This run uses the ASAP7 PDK with modified .lib files. The gates' delay, capacitance and power values were changed, so the results differ from those of the original ASAP7. The other PDK files (.lef, .gds, wire RC) are unchanged.

**config.mk**
```make
export PLATFORM = asap7
export DESIGN_NAME = noise_gate
export DESIGN_NICKNAME = d
export VERILOG_FILES = /design/src/rtl/noise_gate_pkg.sv /design/src/rtl/gate_gain_mult.sv /design/src/rtl/noise_gate.sv
export SDC_FILE = /design/constraint.sdc
export NUM_CORES = 1
export LEC_CHECK = 0
export ABC_CLOCK_PERIOD_IN_PS = 2160
export BUFFER_PORTS_ARGS = -buffer_cell BUFx4_ASAP7_75t_R
export CORE_UTILIZATION = 50
export CORNER = WC
export DETAILED_ROUTE_END_ITERATION = 7
export HOLD_SLACK_MARGIN = 2.0
export PLACE_DENSITY = 0.79
export SYNTH_ARGS = -nofsm -noshare
export SYNTH_HDL_FRONTEND = slang
export SYNTH_HIERARCHICAL = 1
export SYNTH_MINIMUM_KEEP_SIZE = 0
export SYNTH_SLANG_ARGS = --single-unit
export WC_NLDM_LIB_FILES = /design/modified/asap7sc7p5t_AO_RVT_SS_nldm_211120.lib /design/modified/asap7sc7p5t_INVBUF_RVT_SS_nldm_220122.lib /design/modified/asap7sc7p5t_OA_RVT_SS_nldm_211120.lib /design/modified/asap7sc7p5t_SIMPLE_RVT_SS_nldm_211120.lib /design/modified/asap7sc7p5t_SEQ_RVT_SS_nldm_220123.lib
```
**constraint.sdc**
```tcl
# times in ps, capacitances in fF
create_clock -name clk -period 2160 [get_ports clk]
set_input_delay 216 -clock clk [delete_from_list [all_inputs] [get_ports clk]]
set_output_delay 216 -clock clk [all_outputs]
set_load 0.5 [all_outputs]
```
**src/rtl/noise_gate_pkg.sv**
```systemverilog
// Shared types and constants for the noise gate: state encoding, Q1.15/Q2.15 widths, unity gain.
package noise_gate_pkg;

   localparam int SAMPLE_W = 16;
   localparam int GAIN_W   = 17;

   localparam logic [GAIN_W-1:0] GAIN_UNITY = 17'h08000;

   typedef enum logic [2:0] {
      CLOSED  = 3'd0,
      ATTACK  = 3'd1,
      OPEN    = 3'd2,
      HOLD    = 3'd3,
      RELEASE = 3'd4
   } gate_state_t;

endpackage

```
**src/rtl/gate_gain_mult.sv**
```systemverilog
// Registered Q1.15 sample x Q2.15 gain multiply; one-cycle latency, valid travels with the product.
module gate_gain_mult
   import noise_gate_pkg::*;
(
   input  logic                       clk,
   input  logic                       rst,
   input  logic                       x_valid,
   input  logic signed [SAMPLE_W-1:0] x_in,
   input  logic        [GAIN_W-1:0]   gain,
   output logic                       y_valid,
   output logic signed [SAMPLE_W-1:0] y_out
);

   localparam int PROD_W = 2 * GAIN_W;

   logic signed [GAIN_W-1:0] x_ext;
   logic signed [GAIN_W-1:0] g_ext;
   logic signed [PROD_W-1:0] prod;
   logic                     unused_prod_bits;

   // Gain never exceeds 0x8000, so its MSB is zero and the signed view is exact.
   assign x_ext = {x_in[SAMPLE_W-1], x_in};
   assign g_ext = signed'(gain);
   assign prod  = PROD_W'(x_ext) * PROD_W'(g_ext);

   assign unused_prod_bits = ^{prod[PROD_W-1:31], prod[14:0]};

   function automatic logic signed [SAMPLE_W-1:0] q15_scale(input logic signed [PROD_W-1:0] p);
      return p[30:15];
   endfunction

   // ---- stage p0 -> output register ----
   always_ff @(posedge clk) begin
      if (rst) begin
         y_valid <= 1'b0;
         y_out   <= '0;
      end else begin
         y_valid <= x_valid;
         if (x_valid) y_out <= q15_scale(prod);
      end
   end

endmodule

```
**src/rtl/noise_gate.sv**
```systemverilog
// Hysteretic noise gate: level-driven attack/hold/release gain FSM feeding a registered gain multiply.
module noise_gate
   import noise_gate_pkg::*;
#(
   parameter int ATTACK_STEP  = 512,
   parameter int RELEASE_STEP = 32,
   parameter int HOLD_SAMPLES = 4800,
   parameter int HOLD_W       = 16
) (
   input  logic                       clk,
   input  logic                       rst,
   input  logic                       x_valid,
   input  logic signed [SAMPLE_W-1:0] x_in,
   input  logic        [SAMPLE_W-1:0] rms_in,
   input  logic        [SAMPLE_W-1:0] thr_open,
   input  logic        [SAMPLE_W-1:0] thr_close,
   output logic                       y_valid,
   output logic signed [SAMPLE_W-1:0] y_out,
   output logic                       gate_open,
   output logic        [GAIN_W-1:0]   gain_out
);

   localparam logic [GAIN_W-1:0] A_STEP    = GAIN_W'(ATTACK_STEP);
   localparam logic [GAIN_W-1:0] R_STEP    = GAIN_W'(RELEASE_STEP);
   localparam logic [HOLD_W-1:0] HOLD_INIT = HOLD_W'((HOLD_SAMPLES > 0) ? HOLD_SAMPLES - 1 : 0);

   gate_state_t         state, state_nxt;
   logic [GAIN_W-1:0]   gain, gain_nxt;
   logic [HOLD_W-1:0]   hold_cnt, hold_cnt_nxt;
   logic                above_open, below_close;

   function automatic logic [GAIN_W-1:0] ramp_up(input logic [GAIN_W-1:0] g);
      logic [GAIN_W:0] s;
      s = {1'b0, g} + {1'b0, A_STEP};
      return (s >= {1'b0, GAIN_UNITY}) ? GAIN_UNITY : s[GAIN_W-1:0];
   endfunction

   function automatic logic [GAIN_W-1:0] ramp_down(input logic [GAIN_W-1:0] g);
      return (g <= R_STEP) ? '0 : g - R_STEP;
   endfunction

   assign above_open  = (rms_in >= thr_open);
   assign below_close = (rms_in <  thr_close);

   always_ff @(posedge clk) begin
      if (rst) begin
         state    <= CLOSED;
         gain     <= '0;
         hold_cnt <= '0;
      end else begin
         state    <= state_nxt;
         gain     <= gain_nxt;
         hold_cnt <= hold_cnt_nxt;
      end
   end

   // Transitions into ATTACK or RELEASE leave the gain untouched on that edge.
   always_comb begin
      state_nxt    = state;
      gain_nxt     = gain;
      hold_cnt_nxt = hold_cnt;
      if (x_valid) begin
         case (state)
            CLOSED: begin
               gain_nxt = '0;
               if (above_open) state_nxt = ATTACK;
            end
            ATTACK: begin
               if (below_close) begin
                  state_nxt = RELEASE;
               end else begin
                  gain_nxt = ramp_up(gain);
                  if (ramp_up(gain) == GAIN_UNITY) state_nxt = OPEN;
               end
            end
            OPEN: begin
               gain_nxt = GAIN_UNITY;
               if (below_close) begin
                  if (HOLD_SAMPLES == 0) begin
                     state_nxt = RELEASE;
                  end else begin
                     state_nxt    = HOLD;
                     hold_cnt_nxt = HOLD_INIT;
                  end
               end
            end
            HOLD: begin
               gain_nxt = GAIN_UNITY;
               if (above_open)          state_nxt    = OPEN;
               else if (hold_cnt == '0) state_nxt    = RELEASE;
               else                     hold_cnt_nxt = hold_cnt - 1'b1;
            end
            RELEASE: begin
               if (above_open) begin
                  state_nxt = ATTACK;
               end else begin
                  gain_nxt = ramp_down(gain);
                  if (ramp_down(gain) == '0) state_nxt = CLOSED;
               end
            end
            default: begin
               state_nxt = CLOSED;
               gain_nxt  = '0;
            end
         endcase
      end
   end

   always_comb begin
      gate_open = (state == ATTACK) || (state == OPEN) || (state == HOLD);
   end

   assign gain_out = gain;

   gate_gain_mult u_mult (
      .clk     (clk),
      .rst     (rst),
      .x_valid (x_valid),
      .x_in    (x_in),
      .gain    (gain),
      .y_valid (y_valid),
      .y_out   (y_out)
   );

endmodule
```
**asap7_excerpts/config.mk**
```make
# Excerpt of asap7/config.mk
# A value set with ?= is a default, which the design's own settings replace.
export DONT_USE_CELLS          = *x1p*_ASAP7* *xp*_ASAP7*
export DONT_USE_CELLS          += SDF* ICG*
export IO_PLACER_H             ?= M4
export IO_PLACER_V             ?= M5
export PLACE_DENSITY ?= 0.60
export MIN_ROUTING_LAYER       ?= M2
export MIN_CLK_ROUTING_LAYER   ?= M4
export MAX_ROUTING_LAYER       ?= M7
```
**asap7_excerpts/tech.lef**
```lef
# Excerpt of asap7/lef/asap7_tech_1x_201209.lef
LAYER M1
  TYPE ROUTING ;
  DIRECTION VERTICAL ;
  PITCH 0.036 ;
  WIDTH 0.018 ;
END M1
LAYER M2
  TYPE ROUTING ;
  DIRECTION HORIZONTAL ;
  WIDTH 0.018 ;
  PITCH 0.045 0.036 ;
END M2
LAYER M3
  TYPE ROUTING ;
  DIRECTION VERTICAL ;
  PITCH 0.036 ;
  WIDTH 0.018 ;
END M3
LAYER M4
  TYPE ROUTING ;
  DIRECTION HORIZONTAL ;
  PITCH 0.048 ;
  WIDTH 0.024 ;
END M4
LAYER M5
  TYPE ROUTING ;
  DIRECTION VERTICAL ;
  PITCH 0.048 ;
  WIDTH 0.024 ;
END M5
LAYER M6
  TYPE ROUTING ;
  DIRECTION HORIZONTAL ;
  PITCH 0.064 ;
  WIDTH 0.032 ;
END M6
LAYER M7
  TYPE ROUTING ;
  DIRECTION VERTICAL ;
  PITCH 0.064 ;
  WIDTH 0.032 ;
  TYPE ROUTING ;
  DIRECTION VERTICAL ;
END M7
# Excerpt of asap7/lef/asap7sc7p5t_28_R_1x_220121a.lef
SITE asap7sc7p5t
  CLASS CORE ;
  SIZE 0.054 BY 0.270 ;
END asap7sc7p5t
```
**asap7_excerpts/setRC.tcl**
```tcl
# Excerpt of asap7/setRC.tcl
# Resistance in kohm and capacitance in fF, per um of wire. Final timing uses extracted values instead.
set_layer_rc -layer M2 -resistance 4.62311E-02 -capacitance 1.84542E-01
set_layer_rc -layer M3 -resistance 3.63251E-02 -capacitance 1.53955E-01
set_layer_rc -layer M4 -resistance 2.03083E-02 -capacitance 1.89434E-01
set_layer_rc -layer M5 -resistance 1.93005E-02 -capacitance 1.71593E-01
set_layer_rc -layer M6 -resistance 1.18619E-02 -capacitance 1.76146E-01
set_layer_rc -layer M7 -resistance 1.25311E-02 -capacitance 1.47030E-01
set_wire_rc -signal -resistance 3.23151E-02 -capacitance 1.73323E-01
set_wire_rc -clock -resistance 5.13971E-02 -capacitance 1.44549E-01
```
**asap7_excerpts/modified/cells.lib**
```liberty
/* modified .lib (not the original values) */
/* Excerpt of the modified library that the flow read. It holds, for a selection of cell families,
   the type with the most total area after synthesis (run 1). It also covers part of the worst setup
   path after layout (run 1). Some of that path's arcs have their delay table, with only the index
   points near the path's slews and loads. Where several tables fit an arc's edges, the slowest sets
   its delay; tables that set no delay on this path are left out. Further tables are examples, with
   their first few index points only. Units and nominal conditions, the same in each file, are given
   once. Everything else is left out. */
/* /design/modified/asap7sc7p5t_AO_RVT_SS_nldm_211120.lib (modified) */
library (asap7sc7p5t_AO_RVT_SS_nldm_211120) {
  delay_model : table_lookup;
  capacitive_load_unit (1,ff);
  leakage_power_unit : "1pW";
  time_unit : "1ps";
  voltage_unit : "1V";
  input_threshold_pct_fall : 50;
  input_threshold_pct_rise : 50;
  nom_voltage : 0.63;
  output_threshold_pct_fall : 50;
  output_threshold_pct_rise : 50;
  slew_lower_threshold_pct_fall : 10;
  slew_lower_threshold_pct_rise : 10;
  slew_upper_threshold_pct_fall : 90;
  slew_upper_threshold_pct_rise : 90;
  lu_table_template (delay_template_7x7_x1) {
    variable_1 : input_net_transition;
    variable_2 : total_output_net_capacitance;
  }
  cell (AO21x1_ASAP7_75t_R) {
    area : 0.08748;
    leakage_power () {
      value : 1643.44;
    }
    pin (Y) {
      direction : output;
      function : "(A1 * A2) + (B)";
    }
    pin (A1) {
      direction : input;
      capacitance : 0.45791;
      rise_capacitance : 0.45791;
      fall_capacitance : 0.451283;
    }
    pin (A2) {
      direction : input;
      capacitance : 0.470144;
      rise_capacitance : 0.469932;
      fall_capacitance : 0.470144;
    }
    pin (B) {
      direction : input;
      capacitance : 0.470935;
      rise_capacitance : 0.467553;
      fall_capacitance : 0.470935;
    }
  }
  cell (AOI21x1_ASAP7_75t_R) {
    area : 0.11664;
    pin (Y) {
      direction : output;
      function : "(!A1 * !B) + (!A2 * !B)";
      timing () {
        related_pin : "A2";
        timing_sense : negative_unate;
        timing_type : combinational;
        cell_rise (delay_template_7x7_x1) {
          index_1 ("10, 20, 40");
          index_2 ("0.36, 0.72");
          values ( \
            "18.3579, 21.4555", \
            "21.6797, 24.8452", \
            "26.3489, 30.1516" \
          );
        }
      }
    }
    pin (A1) {
      direction : input;
      capacitance : 0.916211;
      rise_capacitance : 0.908521;
      fall_capacitance : 0.916211;
    }
    pin (A2) {
      direction : input;
      capacitance : 0.787963;
      rise_capacitance : 0.787963;
      fall_capacitance : 0.785962;
    }
    pin (B) {
      direction : input;
      capacitance : 0.949051;
      rise_capacitance : 0.949051;
      fall_capacitance : 0.947174;
    }
  }
}
/* /design/modified/asap7sc7p5t_INVBUF_RVT_SS_nldm_220122.lib (modified) */
library (asap7sc7p5t_INVBUF_RVT_SS_nldm_211120) {
  lu_table_template (delay_template_7x7_x1) {
    variable_1 : input_net_transition;
    variable_2 : total_output_net_capacitance;
  }
  power_lut_template (power_template_7x7_x1) {
    variable_1 : input_transition_time;
    variable_2 : total_output_net_capacitance;
  }
  cell (BUFx2_ASAP7_75t_R) {
    area : 0.0729;
    leakage_power () {
      value : 1320.13;
    }
    pin (Y) {
      direction : output;
      function : "A";
      timing () {
        related_pin : "A";
        timing_sense : positive_unate;
        timing_type : combinational;
        cell_fall (delay_template_7x7_x1) {
          index_1 ("40, 80");
          index_2 ("5.76, 11.52, 23.04");
          values ( \
            "97.6766, 124.371, 176.561", \
            "119.454, 146.574, 198.698" \
          );
        }
      }
    }
    pin (A) {
      direction : input;
      capacitance : 0.5065;
      rise_capacitance : 0.5065;
      fall_capacitance : 0.506375;
    }
  }
  cell (INVx1_ASAP7_75t_R) {
    area : 0.04374;
    leakage_power () {
      value : 452.581;
    }
    pin (Y) {
      direction : output;
      function : "!A";
      timing () {
        related_pin : "A";
        timing_sense : negative_unate;
        timing_type : combinational;
        cell_rise (delay_template_7x7_x1) {
          index_1 ("20, 40, 80");
          index_2 ("1.44, 2.88");
          values ( \
            "24.8357, 36.3513", \
            "33.2645, 45.7632", \
            "44.6419, 61.9058" \
          );
        }
      }
      internal_power () {
        related_pin : "A";
        rise_power (power_template_7x7_x1) {
          index_1 ("5, 10, 20");
          index_2 ("0.72, 1.44");
          values ( \
            "0.0814966, 0.0827547", \
            "0.079167, 0.0809602", \
            "0.0764975, 0.0777373" \
          );
        }
      }
    }
    pin (A) {
      direction : input;
      capacitance : 0.549828;
      rise_capacitance : 0.549828;
      fall_capacitance : 0.549206;
    }
  }
}
/* /design/modified/asap7sc7p5t_OA_RVT_SS_nldm_211120.lib (modified) */
library (asap7sc7p5t_OA_RVT_SS_nldm_211120) {
  lu_table_template (delay_template_7x7_x1) {
    variable_1 : input_net_transition;
    variable_2 : total_output_net_capacitance;
  }
  cell (OA21x2_ASAP7_75t_R) {
    area : 0.10206;
    leakage_power () {
      value : 2296.03;
    }
    pin (Y) {
      direction : output;
      function : "(A1 * B) + (A2 * B)";
      timing () {
        related_pin : "A1";
        timing_sense : positive_unate;
        timing_type : combinational;
        cell_fall (delay_template_7x7_x1) {
          index_1 ("10, 20, 40");
          index_2 ("1.44, 2.88, 5.76");
          values ( \
            "42.8557, 48.8881, 58.7891", \
            "45.472, 51.5224, 61.4168", \
            "50.8828, 56.8933, 66.796" \
          );
        }
      }
    }
    pin (A1) {
      direction : input;
      capacitance : 0.420664;
      rise_capacitance : 0.416831;
      fall_capacitance : 0.420664;
    }
    pin (A2) {
      direction : input;
      capacitance : 0.445198;
      rise_capacitance : 0.445198;
      fall_capacitance : 0.444559;
    }
    pin (B) {
      direction : input;
      capacitance : 0.435919;
      rise_capacitance : 0.435919;
      fall_capacitance : 0.430949;
    }
  }
}
/* /design/modified/asap7sc7p5t_SIMPLE_RVT_SS_nldm_211120.lib (modified) */
library (asap7sc7p5t_SIMPLE_RVT_SS_nldm_211120) {
  lu_table_template (delay_template_7x7_x1) {
    variable_1 : input_net_transition;
    variable_2 : total_output_net_capacitance;
  }
  power_lut_template (power_template_7x7_x1) {
    variable_1 : input_transition_time;
    variable_2 : total_output_net_capacitance;
  }
  cell (AND2x2_ASAP7_75t_R) {
    area : 0.08748;
    leakage_power () {
      value : 1580.92;
    }
    pin (Y) {
      direction : output;
      function : "(A * B)";
      timing () {
        related_pin : "A";
        timing_sense : positive_unate;
        timing_type : combinational;
        cell_fall (delay_template_7x7_x1) {
          index_1 ("80, 160");
          index_2 ("1.44, 2.88, 5.76");
          values ( \
            "62.0618, 67.726, 77.0971", \
            "80.6558, 86.8735, 96.7564" \
          );
        }
      }
      internal_power () {
        related_pin : "B";
        rise_power (power_template_7x7_x1) {
          index_1 ("5, 10");
          index_2 ("1.44, 2.88, 5.76");
          values ( \
            "0.0805318, 0.0840408, 0.0871572", \
            "0.079547, 0.0828234, 0.086025" \
          );
        }
      }
    }
    pin (A) {
      direction : input;
      capacitance : 0.353522;
      rise_capacitance : 0.353522;
      fall_capacitance : 0.345352;
    }
    pin (B) {
      direction : input;
      capacitance : 0.387407;
      rise_capacitance : 0.387012;
      fall_capacitance : 0.387407;
    }
  }
  cell (FAx1_ASAP7_75t_R) {
    area : 0.20412;
    leakage_power () {
      value : 1379.55;
    }
    pin (CON) {
      direction : output;
      function : "(!A * !B) + (!A * !CI) + (!B * !CI)";
      internal_power () {
        related_pin : "CI";
        when : "(!A * B)";
        rise_power (power_template_7x7_x1) {
          index_1 ("5, 10, 20");
          index_2 ("0.72, 1.44");
          values ( \
            "0.0852961, 0.0855998", \
            "0.0847761, 0.0853008", \
            "0.0834553, 0.084109" \
          );
        }
      }
    }
    pin (SN) {
      direction : output;
      function : "(A * B * !CI) + (A * !B * CI) + (!A * B * CI) + (!A * !B * !CI)";
      timing () {
        related_pin : "B";
        timing_sense : non_unate;
        timing_type : combinational;
        cell_fall (delay_template_7x7_x1) {
          index_1 ("40, 80, 160");
          index_2 ("1.44, 2.88, 5.76, 11.52");
          values ( \
            "119.175, 178.173, 294.529, 526.853", \
            "135.892, 194.067, 310.502, 542.176", \
            "164.368, 227.042, 343.634, 574.246" \
          );
        }
      }
    }
    pin (A) {
      direction : input;
      capacitance : 1.58053;
      rise_capacitance : 1.58053;
      fall_capacitance : 1.57743;
    }
    pin (B) {
      direction : input;
      capacitance : 1.72938;
      rise_capacitance : 1.72843;
      fall_capacitance : 1.72938;
    }
    pin (CI) {
      direction : input;
      capacitance : 1.31233;
      rise_capacitance : 1.30801;
      fall_capacitance : 1.31233;
    }
  }
  cell (NAND2x1_ASAP7_75t_R) {
    area : 0.08748;
    leakage_power () {
      value : 958.706;
    }
    pin (Y) {
      direction : output;
      function : "(!A) + (!B)";
      timing () {
        related_pin : "A";
        timing_sense : negative_unate;
        timing_type : combinational;
        cell_rise (delay_template_7x7_x1) {
          index_1 ("5, 10");
          index_2 ("0.72, 1.44");
          values ( \
            "18.8702, 24.8537", \
            "20.943, 26.9779" \
          );
        }
      }
    }
    pin (A) {
      direction : input;
      capacitance : 0.73067;
      rise_capacitance : 0.73067;
      fall_capacitance : 0.705012;
    }
    pin (B) {
      direction : input;
      capacitance : 0.730311;
      rise_capacitance : 0.730238;
      fall_capacitance : 0.730311;
    }
  }
  cell (NOR2x1_ASAP7_75t_R) {
    area : 0.08748;
    leakage_power () {
      value : 1230.8;
    }
    pin (Y) {
      direction : output;
      function : "(!A * !B)";
      timing () {
        related_pin : "A";
        timing_sense : negative_unate;
        timing_type : combinational;
        cell_rise (delay_template_7x7_x1) {
          index_1 ("5, 10, 20");
          index_2 ("0.72, 1.44");
          values ( \
            "25.1005, 33.4706", \
            "28.0382, 36.4705", \
            "33.124, 41.6192" \
          );
        }
      }
    }
    pin (A) {
      direction : input;
      capacitance : 0.799174;
      rise_capacitance : 0.776128;
      fall_capacitance : 0.799174;
    }
    pin (B) {
      direction : input;
      capacitance : 0.812306;
      rise_capacitance : 0.812306;
      fall_capacitance : 0.810841;
    }
  }
  cell (OR2x2_ASAP7_75t_R) {
    area : 0.08748;
    leakage_power () {
      value : 899.933;
    }
    pin (Y) {
      direction : output;
      function : "(A) + (B)";
      timing () {
        related_pin : "B";
        timing_sense : positive_unate;
        timing_type : combinational;
        cell_fall (delay_template_7x7_x1) {
          index_1 ("160, 320");
          index_2 ("1.44, 2.88");
          values ( \
            "72.7706, 78.9031", \
            "90.3636, 97.1311" \
          );
        }
      }
    }
    pin (A) {
      direction : input;
      capacitance : 0.373697;
      rise_capacitance : 0.367068;
      fall_capacitance : 0.373697;
    }
    pin (B) {
      direction : input;
      capacitance : 0.384589;
      rise_capacitance : 0.384589;
      fall_capacitance : 0.383794;
    }
  }
  cell (XNOR2x2_ASAP7_75t_R) {
    area : 0.16038;
    leakage_power () {
      value : 2000.78;
    }
    pin (Y) {
      direction : output;
      function : "(A * B) + (!A * !B)";
      timing () {
        related_pin : "B";
        timing_sense : negative_unate;
        timing_type : combinational;
        when : "!A";
        cell_fall (delay_template_7x7_x1) {
          index_1 ("20, 40");
          index_2 ("1.44, 2.88");
          values ( \
            "59.3086, 65.2425", \
            "65.0473, 70.991" \
          );
        }
      }
    }
    pin (A) {
      direction : input;
      capacitance : 0.99241;
      rise_capacitance : 0.991515;
      fall_capacitance : 0.99241;
    }
    pin (B) {
      direction : input;
      capacitance : 0.94467;
      rise_capacitance : 0.94467;
      fall_capacitance : 0.851013;
    }
  }
}
/* /design/modified/asap7sc7p5t_SEQ_RVT_SS_nldm_220123.lib (modified) */
library (asap7sc7p5t_SEQ_RVT_SS_nldm_220123) {
  lu_table_template (delay_template_7x7) {
    variable_1 : input_net_transition;
    variable_2 : total_output_net_capacitance;
  }
  cell (DFFHQNx1_ASAP7_75t_R) {
    area : 0.2916;
    leakage_power () {
      value : 2109.32;
    }
    pin (QN) {
      direction : output;
      function : "IQN";
      timing () {
        related_pin : "CLK";
        timing_sense : non_unate;
        timing_type : rising_edge;
        cell_rise (delay_template_7x7) {
          index_1 ("80, 160, 320");
          index_2 ("2.88, 5.76, 11.52");
          values ( \
            "177.581, 211.152, 271.556", \
            "200.959, 234.541, 294.966", \
            "233.641, 267.215, 327.632" \
          );
        }
      }
    }
    pin (CLK) {
      direction : input;
      capacitance : 0.352844;
      rise_capacitance : 0.352788;
      fall_capacitance : 0.352844;
    }
    pin (D) {
      direction : input;
      capacitance : 0.414534;
      rise_capacitance : 0.414534;
      fall_capacitance : 0.409739;
    }
    ff (IQN,IQNN) {
      clocked_on : "CLK";
      next_state : "!D";
    }
  }
}
```
Results with the modified .lib:
Yosys cells after proc, flatten, opt, wreduce, memory -nomap -nowiden
Cells that the tools add are included.
{"block": "word_totals", "rom_bits": 0, "ramBits": 0, "latch_bits": 0, "ff_bits": 53, "n_memories": 0, "in_bits": 67, "elab_cells": 55}
{"block": "classes", "div_mod_pow": 0, "n_lt_le_gt_ge": 4, "mux": 18, "shift": 0, "n_reduce_logical": 10, "bitwise": 0, "eq_ne": 14, "add_sub_neg": 3, "multipliers": 1}
{"operator": "2-to-1 mux 17 bit", "n": 4}
{"operator": "case mux 17 bit (3 select lines)", "n": 1}
{"operator": "2-to-1 mux 16 bit", "n": 3}
{"operator": "case mux 16 bit (2 select lines)", "n": 1}
{"operator": "multiplier 16 x 17 -> 31 bit", "n": 1}
{"operator": "2-to-1 mux 3 bit", "n": 8}
{"operator": "adder 17 x 10 -> 18 bit, second input constant", "n": 1}
{"operator": "greater-or-equal comparator 18 x 16 -> 1 bit, second input constant", "n": 1}
{"operator": "equality test 17 x 16 -> 1 bit, second input constant", "n": 1}
{"operator": "<= comparator 17 x 6 -> 1 bit, second input constant", "n": 1}
{"operator": "zero test 17 bit", "n": 1}
{"operator": "subtractor 17 x 6 -> 17 bit, second input constant", "n": 1}
{"operator": "greater-or-equal comparator 16 bit", "n": 1}
{"operator": "zero test 16 bit", "n": 1}
{"operator": "less-than comparator 16 bit", "n": 1}
{"operator": "subtractor 16 x 1 -> 16 bit, second input constant", "n": 1}
{"operator": "case mux 3 bit (5 select lines)", "n": 1}
{"operator": "inequality test 2 bit, second input constant", "n": 6}
{"operator": "inequality test 3 bit, second input constant", "n": 3}
{"operator": "equality test 3 x 2 -> 1 bit, second input constant", "n": 2}
{"operator": "AND reduction 6 bit", "n": 1}
{"operator": "AND reduction 5 bit", "n": 1}
{"operator": "equality test 3 x 1 -> 1 bit, second input constant", "n": 1}
{"operator": "equality test 3 bit, second input constant", "n": 1}
{"operator": "other kinds (5)", "n": 6}

Logic depth before layout (Yosys ltp)
Gate-level depths: netlist (run 1).
{"block": "depth", "depth_word": 7, "depth_mapped": 27}

Cells and area by module
The synthesis (run 1) kept the hierarchy.
{"mod": "gate_gain_mult", "area_per_inst_um2": 153.396, "seq_area_each_um2": 4.957, "cells_per_inst": 1450, "n_inst": 1}
{"mod": "noise_gate", "area_per_inst_um2": 43.915, "seq_area_each_um2": 10.498, "cells_per_inst": 373, "n_inst": 1}

Worst setup path after synthesis (run 1)
Ideal clock, no wire load.
{"block": "synth_timing", "path_type": "input-to-reg", "from": "input port x_in[15]", "to": "register u_mult.y_out[12]", "path_slack_ps": 258.7, "arrival_ps": 1853.9, "stages": 24, "setup_ps": 47.4, "path_buffers": 1, "required_time_ps": 2112.6, "cell_sequence": "INVx1 -> BUFx2 -> NOR2x1 -> FAx1 -> INVx1 -> FAx1 -> INVx1 -> FAx1 -> INVx1 -> FAx1 -> INVx1 -> FAx1 -> INVx1 -> FAx1 -> OR2x2 -> MAJx2 -> OA21x2 -> MAJx2 -> MAJx2 -> MAJx2 -> MAJx2 -> OAI21x1 -> XNOR2x2 -> AOI21x1"}
{"block": "synth_between", "elab_chain_cells": 1}
{"item": "from (decl)", "line_no": "noise_gate.sv:13", "source": "input logic signed [SAMPLE_W-1:0] x_in,"}
{"item": "multiplier 16 x 17 -> 31 bit", "line_no": "gate_gain_mult.sv:24", "source": "assign prod = PROD_W'(x_ext) * PROD_W'(g_ext);"}
{"item": "to (signal assigned)", "line_no": "gate_gain_mult.sv:39", "source": "if (x_valid) y_out <= q15_scale(prod);"}
{"item": "to (decl)", "line_no": "gate_gain_mult.sv:11", "source": "output logic signed [SAMPLE_W-1:0] y_out"}
No other way between the ends.
A chain may end at the register's enable or synchronous reset.

Final worst setup path (run 1)
{"block": "layout_timing", "from": "register gain[10], in the netlist gain_out[10]", "to": "register u_mult.y_out[12]"}
{"block": "layout_between", "elab_chain_cells": 1}
{"item": "from (decl)", "line_no": "noise_gate.sv:28", "source": "logic [GAIN_W-1:0] gain, gain_nxt;"}
{"item": "from (signal assigned)", "line_no": "noise_gate.sv:52", "source": "gain <= gain_nxt;"}
{"item": "multiplier 16 x 17 -> 31 bit", "line_no": "gate_gain_mult.sv:24"}
No other way between the ends.

The excerpt's cells in the synthesized netlist (run 1)
{"lib_cell": "FAx1", "n": 236, "area_um2": 48.172}
{"lib_cell": "AND2x2", "n": 266, "area_um2": 23.270}
{"lib_cell": "INVx1", "n": 447, "area_um2": 19.552}
{"lib_cell": "DFFHQNx1", "n": 53, "area_um2": 15.455}
{"lib_cell": "XNOR2x2", "n": 80, "area_um2": 12.830}
{"lib_cell": "BUFx2", "n": 124, "area_um2": 9.040}
{"lib_cell": "NAND2x1", "n": 64, "area_um2": 5.599}
{"lib_cell": "NOR2x1", "n": 60, "area_um2": 5.249}
{"lib_cell": "OA21x2", "n": 49, "area_um2": 5.001}
{"lib_cell": "AO21x1", "n": 47, "area_um2": 4.112}
{"lib_cell": "AOI21x1", "n": 29, "area_um2": 3.383}
{"lib_cell": "OR2x2", "n": 34, "area_um2": 2.974}
{"lib_cell": "types not in the excerpt (35)", "n": 334, "area_um2": 42.676}
{"lib_cell": "total", "n": 1823, "area_um2": 197.311}

Worst setup path after layout (run 1), arc by arc
Loads are pin plus wire capacitance. Wire resistance can move a delay away from a plain table lookup.
{"block": "layout_launch", "path_type": "reg-to-reg", "launch_clock_arrival_ps": 173.6}
{"lib_cell": "DFFHQNx1", "pins": "CLK->QN", "edges": "rise->rise", "input_wire_delay_ps": 0.0, "input_slew_ps": 80.5, "load_cap_fF": 5.83, "arc_delay_ps": 211.9}
{"lib_cell": "INVx1", "pins": "A->Y", "edges": "rise->fall", "input_wire_delay_ps": 0.5, "input_slew_ps": 159.5, "load_cap_fF": 1.77, "arc_delay_ps": 58.9}
{"lib_cell": "BUFx2", "pins": "A->Y", "edges": "fall->fall", "input_wire_delay_ps": 0.1, "input_slew_ps": 66.7, "load_cap_fF": 13.08, "arc_delay_ps": 143.8}
{"lib_cell": "AND2x2", "pins": "A->Y", "edges": "fall->fall", "input_wire_delay_ps": 3.5, "input_slew_ps": 143.8, "load_cap_fF": 1.35, "arc_delay_ps": 76.5}
{"lib_cell": "FAx1", "pins": "CI->CON", "edges": "fall->rise", "input_wire_delay_ps": 0.1, "input_slew_ps": 22.9, "load_cap_fF": 0.59, "arc_delay_ps": 41.7}
{"lib_cell": "FAx1", "pins": "CON->SN", "edges": "rise->fall", "input_wire_delay_ps": 0.0, "input_slew_ps": 69.2, "load_cap_fF": 0.62, "arc_delay_ps": 38.6}
{"lib_cell": "INVx1", "pins": "A->Y", "edges": "fall->rise", "input_wire_delay_ps": 0.0, "input_slew_ps": 50.0, "load_cap_fF": 1.50, "arc_delay_ps": 36.6}
{"lib_cell": "FAx1", "pins": "CI->SN", "edges": "rise->fall", "input_wire_delay_ps": 0.2, "input_slew_ps": 43.2, "load_cap_fF": 0.72, "arc_delay_ps": 89.6}
{"lib_cell": "INVx1", "pins": "A->Y", "edges": "fall->rise", "input_wire_delay_ps": 0.1, "input_slew_ps": 56.2, "load_cap_fF": 1.54, "arc_delay_ps": 38.9}
{"lib_cell": "FAx1", "pins": "CI->CON", "edges": "rise->fall", "input_wire_delay_ps": 0.1, "input_slew_ps": 46.2, "load_cap_fF": 0.65, "arc_delay_ps": 43.7}
{"lib_cell": "FAx1", "pins": "CON->SN", "edges": "fall->rise", "input_wire_delay_ps": 0.0, "input_slew_ps": 50.4, "load_cap_fF": 0.61, "arc_delay_ps": 38.5}
{"lib_cell": "INVx1", "pins": "A->Y", "edges": "rise->fall", "input_wire_delay_ps": 0.0, "input_slew_ps": 75.3, "load_cap_fF": 1.77, "arc_delay_ps": 41.9}
{"lib_cell": "[4 not listed]"}
{"lib_cell": "INVx1", "pins": "A->Y", "edges": "fall->rise", "input_wire_delay_ps": 0.1, "input_slew_ps": 58.3, "load_cap_fF": 1.85, "arc_delay_ps": 42.6}
{"lib_cell": "FAx1", "pins": "B->SN", "edges": "rise->fall", "input_wire_delay_ps": 0.1, "input_slew_ps": 52.2, "load_cap_fF": 3.67, "arc_delay_ps": 213.6}
{"lib_cell": "OR2x2", "pins": "B->Y", "edges": "fall->fall", "input_wire_delay_ps": 0.1, "input_slew_ps": 235.6, "load_cap_fF": 0.89, "arc_delay_ps": 78.6}
{"lib_cell": "MAJx2", "pins": "C->Y", "edges": "fall->fall", "input_wire_delay_ps": 0.1, "input_slew_ps": 24.7, "load_cap_fF": 1.01, "arc_delay_ps": 60.6}
{"lib_cell": "OA21x2", "pins": "A1->Y", "edges": "fall->fall", "input_wire_delay_ps": 0.1, "input_slew_ps": 27.9, "load_cap_fF": 1.59, "arc_delay_ps": 48.2}
{"lib_cell": "MAJx2", "pins": "C->Y", "edges": "fall->fall", "input_wire_delay_ps": 0.1, "input_slew_ps": 21.1, "load_cap_fF": 1.15, "arc_delay_ps": 60.0}
{"lib_cell": "MAJx2", "pins": "C->Y", "edges": "fall->fall", "input_wire_delay_ps": 0.2, "input_slew_ps": 33.5, "load_cap_fF": 0.95, "arc_delay_ps": 63.4}
{"lib_cell": "MAJx2", "pins": "C->Y", "edges": "fall->fall", "input_wire_delay_ps": 0.1, "input_slew_ps": 29.7, "load_cap_fF": 0.89, "arc_delay_ps": 61.7}
{"lib_cell": "MAJx2", "pins": "C->Y", "edges": "fall->fall", "input_wire_delay_ps": 0.1, "input_slew_ps": 29.3, "load_cap_fF": 1.00, "arc_delay_ps": 62.2}
{"lib_cell": "OAI21x1", "pins": "B->Y", "edges": "fall->rise", "input_wire_delay_ps": 0.1, "input_slew_ps": 28.3, "load_cap_fF": 1.06, "arc_delay_ps": 18.8}
{"lib_cell": "XNOR2x2", "pins": "B->Y", "edges": "rise->fall", "input_wire_delay_ps": 0.1, "input_slew_ps": 34.2, "load_cap_fF": 0.92, "arc_delay_ps": 61.2}
{"lib_cell": "AOI21x1", "pins": "A2->Y", "edges": "fall->rise", "input_wire_delay_ps": 0.1, "input_slew_ps": 16.9, "load_cap_fF": 0.49, "arc_delay_ps": 21.8}
{"block": "layout_capture", "arrival_ps": 2089.9, "required_time_ps": 2304.0, "path_slack_ps": 214.2}

Results with the modified .lib:
==> flow_summary.yaml, run 1 <==
layout:
  n_antenna_cell: 0
  nets: 2110
  syn2layout_area_growth_pct: 2.82
  drive_gt1_frac: 0.389
  layout.cells.non_filler: 1954
die:
  rows: 73
  coreArea_sq_um: 391
  start_util: 0.505
  die_y_um: 21.9
  design.die.area_sq_um: 478
  die_x_um: 21.9
  io_pins: 102
synth:
  async_flop_share: 0
  ys_seq_elements: 53
  yosysTopAreaCell: "FAx1"
  seq_area_frac_synth: 0.0783
  synth_area_leaders: "FAx1, AND2x2, INVx1, DFFHQNx1, XNOR2x2"
  ys_warn_count: 33
  yosysUniqueCellTypes: 47
  avgSynthCellArea_sq_um: 0.108
  yosysTopAreaCellShare: 0.244
  synthCells: 1823
  netlist_area_sq_um: 197
  synthFlopType: "DFFHQNx1"
  synthesis.nets: 2126
worst_setup_path:
  rrSetupSlack_ps: 214
  rr_startpoint: "gain_out[10]$_SDFFE_PP0P_"
  required_ps: 2304
  slowest_stage: "FAx1"
  cpPeakStageDelay_ps: 214
  ff2ff_path_depth: 24
  critPathKind: "reg2reg"
  cp_max_fo: 18
  start_kind: "flop"
  cp-startpoint: "gain_out[10]$_SDFFE_PP0P_"
  cp.arrival_ps: 2090
  critPathCapture: "u_mult/y_out[12]$_SDFFE_PP0P_"
  r2r_end: "u_mult/y_out[12]$_SDFFE_PP0P_"
  crit_chain: "INVx1, BUFx2, AND2x2, FAx1, INVx1, FAx1, INVx1, FAx1, INVx1, FAx1, INVx1, FAx1, INVx1, FAx1, OR2x2, MAJx2, OA21x2, MAJx2, MAJx2, MAJx2, MAJx2, OAI21x1, XNOR2x2, AOI21x1"
  critPathCaptureType: "flop"
placement:
  dp_hpwl_mm: 3.04
  dp_cells: 1946
  place.port_buffers: 101
  gp_congestion: 0.582
  dp_slack_ps: 127
global_routing:
  grt_pass1_wl_mm: 6.19
  grt_overflow: 0
  grt_pass1_vias: 13300
  grt_max_degree: 32
  grt.total_usage: 0.0949
pwr:
  p_total_uw: 99.7
  peakVddDrop_mv: 0.292
  combPwrFrac: 0.749
  p_int_uw: 43.5
  switching_share: 0.544
  p_leak_nw: 1940
  switchingPower_uw: 54.2
  p_per_area_mw_per_mm2: 491
  clock_power_share: 0.097
  seqPwrFrac: 0.154
routing:
  wl_m4_um: 416
  route.m3.wl_mm: 1.86
  vias: 13300
  wl_per_cell_um: 1.84
  routed_wl_mm: 3.60
  postRouteAntennaNets: 0
  dr.first_iter.drc_count: 319
  first_pass_iters: 4
  vias_per_cell: 6.79
  wl_m2_mm: 1.29
  routed.top_layer: "M5"
  drc_errors: 0
sta:
  max_slew_margin: 0.100
  fin_ws_ps: 214
  hold_viol: 0
  finClkSkew_ps: 12.9
  rsz0062_at_grt: "false"
  fin_setup_tns_ps: 0
  tightest_slew_ps: 288
  period_minus_slack_ps: 1946
  setup_violations: 0
  slew_viol_final: 0
  fin_crit_sh: 0.901
  timing.fmax_mhz: 514
clock_tree:
  post-cts-setup-buffers: 0
  post_cts_resized: 0
  numCtsBuffers: 5
  cts_tree: "done"
  htreeDepth: 2
  cts_buffer_depth: 2
  cts.sinks: 53
  cts_hold_buf: 0
  root_buffer: "BUFx4"
  clkTransAtPathRegs_ps: 81
  clock_latency_ps: 174
worst_hold_path:
  hp-class: "in2reg"
job:
  drv_cap: 0
outcome:
  status: "finished, final reports clean"
[cells in the mapped netlist, types with 22 or more instances]
cell	count
INVx1	447
AND2x2	266
FAx1	236
BUFx2	124
XNOR2x2	80
NAND2x1	64
NOR2x1	60
DFFHQNx1	53
XOR2x2	53
OA21x2	49
AO21x1	47
MAJx2	44
AND3x1	34
OR2x2	34
OA211x2	31
AOI21x1	29
OR3x1	22
[metal layers]
| layer | GRT usage | up-vias |
|---|---|---|
| M7 | 0 | - |
| M4 | 0.0246 | 26 |
| M2 | 0.225 | 7514 |
| M1 | - | 4923 |
| M6 | 0 | 0 |
| M3 | 0.201 | 811 |
| M5 | 0.00865 | 0 |
[worst min path at each step]
stage | depth (start not counted) | endpoint | startpoint | slack [ps]
3_3_place_gp | 1 | hold_cnt[15]$_SDFFE_PP0P_ | hold_cnt[15]$_SDFFE_PP0P_ | 138
5_1_grt | 2 | hold_cnt[11]$_SDFFE_PP0P_ | rst | 89
2_1_floorplan | 1 | hold_cnt[15]$_SDFFE_PP0P_ | hold_cnt[15]$_SDFFE_PP0P_ | 133
3_5_place_dp | 1 | hold_cnt[15]$_SDFFE_PP0P_ | hold_cnt[15]$_SDFFE_PP0P_ | 139
4_1_cts | 2 | hold_cnt[11]$_SDFFE_PP0P_ | rst | 95
6_report | 2 | hold_cnt[11]$_SDFFE_PP0P_ | rst | 97
[layout by cell type (no fill, tap or decap), types with 6 or more instances in the layout]
cell type	netlist	routed
AOI21x1	29	29
XNOR2x2	80	80
OR4x1	8	8
BUFx4	0	106
NOR2x1	60	60
BUFx2	124	17
FAx1	236	236
OR3x1	22	22
AND5x1	10	10
AND4x1	17	17
AND2x2	266	266
INVx1	447	447
OA21x2	49	49
AO22x1	8	8
OAI21x1	15	15
OA211x2	31	31
AND3x1	34	34
XNOR2x1	6	6
AO32x1	17	17
OR2x2	34	34
DFFHQNx1	53	53
MAJx2	44	44
AO21x1	47	47
XOR2x2	53	53
AO221x1	8	8
NAND2x1	64	64
[critical path, delay by kind of cell, from the launching register on]
family	cells	cell delay, ps
compound gates	3	89
simple gates	2	155
flops	1	212
xor+xnor	1	61
buf+inv	7	416
fa+ha+maj	11	977
[state kept, by name (all words and copies together), names as in the netlist]
signal,count
state,3
gain_out,17
u_mult/y_valid,1
u_mult/y_out,16
hold_cnt,16
[final cells by class]
| class | instances | area (sq um) |
|---|---|---|
| timing repair buffer | 118 | 11.5 |
| sequential | 53 | 15.5 |
| clock buffer | 6 | 0.685 |
| tap | 146 | 4.26 |
| multi-input combinational | 1181 | 151 |
| clock inverter | 2 | 0.190 |
| inverter | 448 | 19.6 |
| fill | 1953 | 188 |
[stage by stage]
step                cell area [sq um]  utilization  hold WS, ps
finish                            203        0.519         97.4
global route                      203        0.519         88.8
CTS                               203        0.519         95.4
detailed placement                202        0.517          139
global placement                  202        0.517          138
floorplan                         197            -          133
[logic make-up (layout without fill, tap and decap cells)]
kind of cell	Yosys count	count (layout)	share of synthesized area
AO/OA/AOI/OAI	228	228	0.134
XOR/XNOR	139	139	0.113
buffers and inverters	589	574	0.156
AND/OR/NAND/NOR	534	534	0.245
adder cells (fa/ha/maj)	280	280	0.273
flip-flops	53	53	0.0783
[power groups by stage]
stage          clock, mW  sequential, mW  combinational, mW
2_1_floorplan          0          0.0153             0.0658
3_3_place_gp           0          0.0158             0.0740
3_5_place_dp           0          0.0159             0.0750
4_1_cts          0.00988          0.0154             0.0751
5_1_grt           0.0106          0.0156             0.0800
6_report         0.00969          0.0154             0.0746
(Power assumes the default switching activity.)
==> inputs of run 2 (changes only) <==
--- a/config.mk
+++ b/config.mk
@@ -7,11 +7,12 @@
 export LEC_CHECK = 0
 export ABC_CLOCK_PERIOD_IN_PS = 2160
 export BUFFER_PORTS_ARGS = -buffer_cell BUFx4_ASAP7_75t_R
-export CORE_UTILIZATION = 50
+export CORE_UTILIZATION = 40
 export CORNER = WC
+export CTS_BUF_LIST = BUFx2_ASAP7_75t_R
 export DETAILED_ROUTE_END_ITERATION = 7
 export HOLD_SLACK_MARGIN = 2.0
-export PLACE_DENSITY = 0.79
+export PLACE_DENSITY = 0.68
 export SYNTH_ARGS = -nofsm -noshare
 export SYNTH_HDL_FRONTEND = slang
 export SYNTH_HIERARCHICAL = 1
Results with the modified .lib:
==> run 2 against run 1 <==
Against the previous run: combinational power is 0.9% higher; wire length is 7.4% higher; non-clock buffer count is 2 higher; final cell count is 0.92% higher; worst setup slack worse by 12 ps; register-to-register slack worse by 12 ps; highest routed layer unchanged; sequential cell count stayed put.
==> flow_summary.yaml, run 2 (same netlist as run 1, synthesis figures left out) <==
die:
  io_pins: 102
  coreArea_sq_um: 484
  die_x_um: 24.2
  design.die.area_sq_um: 586
  start_util: 0.407
  rows: 81
  die_y_um: 24.2
sta:
  hold-worst-slack_ps: 53.5
  max_slew_margin: 0.0975
  fin_setup_tns_ps: 0
  fin_crit_sh: 0.906
  tightest_slew_ps: 289
  hold_viol: 0
  period_minus_slack_ps: 1958
  rsz0062_at_grt: "false"
  finClkSkew_ps: 27.1
  setup_violations: 0
  slew_viol_final: 0
  timing.fmax_mhz: 511
  fin_ws_ps: 202
outcome:
  status: "finished, final reports clean"
worst_setup_path:
  critical_path_depth: 24
  cp_top_family: "adder cells"
  cp.arrival_ps: 2123
  ff2ff_path_depth: 24
  cp-startpoint: "gain_out[10]$_SDFFE_PP0P_"
  required_ps: 2325
  critPathKind: "reg2reg"
  rr_startpoint: "gain_out[10]$_SDFFE_PP0P_"
  crit_chain: "INVx1, BUFx3, AND2x2, FAx1, INVx1, FAx1, INVx1, FAx1, INVx1, FAx1, INVx1, FAx1, INVx1, FAx1, OR2x2, MAJx2, OA21x2, MAJx2, MAJx2, MAJx2, MAJx2, OAI21x1, XNOR2x2, AOI21x1"
  r2r_end: "u_mult/y_out[12]$_SDFFE_PP0P_"
  critPathBufInv: 7
  cp_max_fo: 11
  slowest_stage: "DFFHQNx1"
  critPathCapture: "u_mult/y_out[12]$_SDFFE_PP0P_"
  critPathCaptureType: "flop"
  start_kind: "flop"
  rrSetupSlack_ps: 202
  cpPeakStageDelay_ps: 226
routing:
  postRouteAntennaNets: 0
  vias_per_cell: 6.78
  vias: 13400
  routed_wl_mm: 3.86
  first_pass_iters: 4
  drc_errors: 0
  wl_per_cell_um: 1.96
  dr.first_iter.drc_count: 365
placement:
  place.port_buffers: 101
  dp_hpwl_mm: 3.24
  gp_congestion: 0.581
  dp_cells: 1964
  dpl-instance-area_sq_um: 203
  dp_slack_ps: 167
global_routing:
  grt_overflow: 0
  grt_max_degree: 32
  grt_pass1_vias: 13300
  grt_pass1_wl_mm: 6.48
  grt.total_usage: 0.0827
pwr:
  p_total_uw: 99.5
  p_leak_nw: 1940
  peakVddDrop_mv: 0.191
  p_per_area_mw_per_mm2: 490
clock_tree:
  cts_buffer_depth: 2
  htreeDepth: 2
  cts.sinks: 53
  clock_latency_ps: 195
  cts_hold_buf: 0
  root_buffer: "BUFx2"
  post_cts_resized: 0
  clkTransAtPathRegs_ps: 146
  numCtsBuffers: 5
  cts_tree: "done"
  post-cts-setup-buffers: 0
layout:
  n_antenna_cell: 0
  largest_reg_flops: 17
  fillers: 2444
  layout_common_cells: "INVx1, AND2x2, FAx1, BUFx4, XNOR2x2"
  finalInstanceArea_sq_um: 203
  final_common_cell: "INVx1"
  drive_gt1_frac: 0.390
  syn2layout_area_growth_pct: 3.04
  fin_util: 0.420
  multi_input_area_sq_um: 151
  seq_area_sq_um: 15.5
  nets: 2112
  layout.cells.non_filler: 1972
job:
  drv_cap: 0
worst_hold_path:
  hp-class: "in2reg"
-- run 2: cell count changes in the layout (fill, tap and decap cells not counted), sizes merged --
cell	change
BUF	+1
INV	+1
-- run 2: worst min-delay path by stage --
stage | startpoint | endpoint | cells past startpoint
final | rst | hold_cnt[6]$_SDFFE_PP0P_ | 2
after global routing | rst | hold_cnt[6]$_SDFFE_PP0P_ | 2
after CTS | rst | hold_cnt[6]$_SDFFE_PP0P_ | 2
after detailed placement | hold_cnt[15]$_SDFFE_PP0P_ | hold_cnt[15]$_SDFFE_PP0P_ | 1
after global placement | hold_cnt[15]$_SDFFE_PP0P_ | hold_cnt[15]$_SDFFE_PP0P_ | 1
after floorplan | hold_cnt[15]$_SDFFE_PP0P_ | hold_cnt[15]$_SDFFE_PP0P_ | 1
-- run 2: routing by layer --
metal  vias to the layer above  routed length, um  track usage
M7                           -                  0            0
M6                           0                  0            0
M5                           0                 40      0.00843
M4                          48                417       0.0240
M3                         795               1940        0.169
M2                        7605               1470        0.201
M1                        4926                  -            -
-- run 2: area by class of cell --
| cell class | instances | share of cell area |
|---|---|---|
| clock inverters | 3 | 0.00115 |
| flip-flops and latches | 53 | 0.0760 |
| repair buffers | 120 | 0.0579 |
| multi-input cells | 1181 | 0.743 |
| inverters | 448 | 0.0965 |
| clock buffers | 5 | 0.00179 |
| well taps | 162 | 0.0232 |
-- run 2: worst register-to-register path: cells and delay by family (launching register included) --
| kind | cells | stage delay, ps |
|---|---|---|
| compound gates | 3 | 89 |
| fa+ha+maj | 11 | 975 |
| simple gates | 2 | 138 |
| xor+xnor | 1 | 61 |
| flops | 1 | 226 |
| buf+inv | 7 | 444 |
-- run 2: report_power, final --
group	internal (mW)	switching, mW
logic	0.0273	0.0461
clock network	0.00154	0.00718
registers	0.0138	0.00161
==> inputs of run 3 (changes only) <==
--- a/config.mk
+++ b/config.mk
@@ -7,6 +7,7 @@
 export LEC_CHECK = 0
 export ABC_CLOCK_PERIOD_IN_PS = 2160
 export BUFFER_PORTS_ARGS = -buffer_cell BUFx4_ASAP7_75t_R
+export CORE_MARGIN = 3
 export CORE_UTILIZATION = 40
 export CORNER = WC
 export CTS_BUF_LIST = BUFx2_ASAP7_75t_R
Results with the modified .lib:
==> run 3 against run 2 <==
Against the previous run: maximum frequency is 0.92% lower; count of clock-buffer cells in the layout is 1 higher; die area is 36% higher; non-clock buffer count is 2 higher; largest power group unchanged; total power is 0.46% lower; clock skew is 10 ps lower; global-route usage is 2.0 points lower; via count is 1.2% higher; wire length is 6.7% higher; critical path depth is 1 lower; critical endpoint unchanged; clock power is 8.9% lower.
==> flow_summary.yaml, run 3 (same netlist as run 1, synthesis figures left out) <==
outcome:
  status: "finished, final reports clean"
placement:
  dp_cells: 1966
  gp_congestion: 0.585
  dp_hpwl_mm: 3.51
  place.port_buffers: 101
routing:
  vias_per_cell: 6.86
  vias: 13500
  postRouteAntennaNets: 0
  wl_m2_mm: 1.49
  dr.first_iter.drc_count: 363
  drc_errors: 0
  wl_m4_um: 575
  route.m3.wl_mm: 1.99
  first_pass_iters: 4
  wl_per_cell_um: 2.09
  routed_wl_mm: 4.12
worst_setup_path:
  r2r_end: "u_mult/y_out[12]$_SDFFE_PP0P_"
  ff2ff_path_depth: 23
  slowest_stage: "FAx1"
  cp-startpoint: "gain_out[4]$_SDFFE_PP0P_"
  critPathKind: "reg2reg"
  rrSetupSlack_ps: 184
  rr_startpoint: "gain_out[4]$_SDFFE_PP0P_"
  cp.arrival_ps: 2137
  critPathCaptureType: "flop"
  cp_max_fo: 18
  required_ps: 2321
  start_kind: "flop"
  crit_chain: "INVx1, NOR2x1, FAx1, INVx1, FAx1, INVx1, FAx1, INVx1, FAx1, INVx1, FAx1, INVx1, FAx1, OR2x2, MAJx2, OA21x2, MAJx2, MAJx2, MAJx2, MAJx2, OAI21x1, XNOR2x2, AOI21x1"
  cpPeakStageDelay_ps: 210
global_routing:
  grt.total_usage: 0.0628
  grt_max_degree: 28
  grt_overflow: 0
  grt_pass1_wl_mm: 6.67
  grt_pass1_vias: 13200
clock_tree:
  numCtsBuffers: 5
  cts_tree: "done"
  root_buffer: "BUFx2"
  clkTransAtPathRegs_ps: 121
  post_cts_resized: 0
  cts.sinks: 53
  cts_buffer_depth: 2
  htreeDepth: 2
  cts_hold_buf: 0
  clock_latency_ps: 192
  post-cts-setup-buffers: 0
die:
  die_x_um: 28.2
  rows: 81
  start_util: 0.407
  io_pins: 102
  design.die.area_sq_um: 796
  die_y_um: 28.2
  coreArea_sq_um: 484
layout:
  drive_gt1_frac: 0.390
  largest_reg_flops: 17
  layout.cells.non_filler: 1974
  nets: 2114
  fillers: 2439
  n_antenna_cell: 0
  layout_common_cells: "INVx1, AND2x2, FAx1, BUFx4, XNOR2x2"
  syn2layout_area_growth_pct: 3.07
  final_common_cell: "INVx1"
sta:
  hold_viol: 0
  setup_violations: 0
  tightest_slew_ps: 281
  slew_viol_final: 0
  rsz0062_at_grt: "false"
  timing.fmax_mhz: 506
  fin_setup_tns_ps: 0
  finClkSkew_ps: 16.9
  period_minus_slack_ps: 1976
  fin_crit_sh: 0.915
  max_slew_margin: 0.121
pwr:
  peakVddDrop_mv: 0.203
  p_per_area_mw_per_mm2: 487
  p_total_uw: 99.1
  p_leak_nw: 1940
job:
  drv_cap: 0
worst_hold_path:
  hp-start: "x_valid"
  hp-class: "in2reg"
  whs_endpoint: "u_mult/y_out[12]$_SDFFE_PP0P_"
  hold_depth: 2
==> run 3: cell count changes in the layout (fill, tap and decap cells not counted), sizes merged <==
cell  delta
INV      -1
BUF      +3
==> run 3: per-stage QoR <==
step | utilization | setup slack (ps) | area (sq um) | hold WS, ps
3_3_place_gp | 0.419 | 187 | 203 | 139
2_1_floorplan | - | 259 | 197 | 133
3_5_place_dp | 0.419 | 169 | 203 | 143
4_1_cts | 0.420 | 166 | 203 | 76.2
6_report | 0.420 | 184 | 203 | 85.1
5_1_grt | 0.420 | 50.0 | 203 | 65.6
==> run 3: per-layer routing <==
metal | GRT usage | share of wire | vias to the layer above
M1 | - | - | 4934
M2 | 0.143 | 0.36 | 7678
M3 | 0.125 | 0.48 | 874
M4 | 0.0294 | 0.14 | 50
M5 | 0.00780 | 0.015 | 0
M6 | 0 | 0 | 0
M7 | 0 | 0 | -
==> run 3: power by group <==
group          internal [mW]  switching [mW]
Combinational         0.0273          0.0464
Clock                0.00134         0.00659
Sequential            0.0138         0.00168
Total                 0.0424          0.0547
==> run 3: worst max-delay path: cells and delay by family (launching register included) <==
kind,cells,cell delay [ps]
adder cells (fa/ha/maj),11,1032
XOR/XNOR,1,61
flip-flops,1,190
buffers and inverters,6,371
AND/OR/NAND/NOR,2,197
AO/OA/AOI/OAI,3,89
==> run 3: worst max path at each step <==
stage	end	depth (start not counted)
floorplan	u_mult/y_out[12]$_SDFFE_PP0P_	24
global placement	u_mult/y_out[15]$_SDFFE_PP0P_	22
detailed placement	u_mult/y_out[12]$_SDFFE_PP0P_	24
CTS	u_mult/y_out[12]$_SDFFE_PP0P_	23
global route	u_mult/y_out[12]$_SDFFE_PP0P_	23
finish	u_mult/y_out[12]$_SDFFE_PP0P_	23
==> run 3: layout make-up <==
class                   count  area [sq um]  share of cell area
repair buffers            122          11.9              0.0585
multi-input cells        1181           151               0.743
well taps                 162          4.72              0.0232
clock inverters             2         0.117            0.000574
flip-flops and latches     53          15.5              0.0760
inverters                 448          19.6              0.0965
clock buffers               6         0.437             0.00215
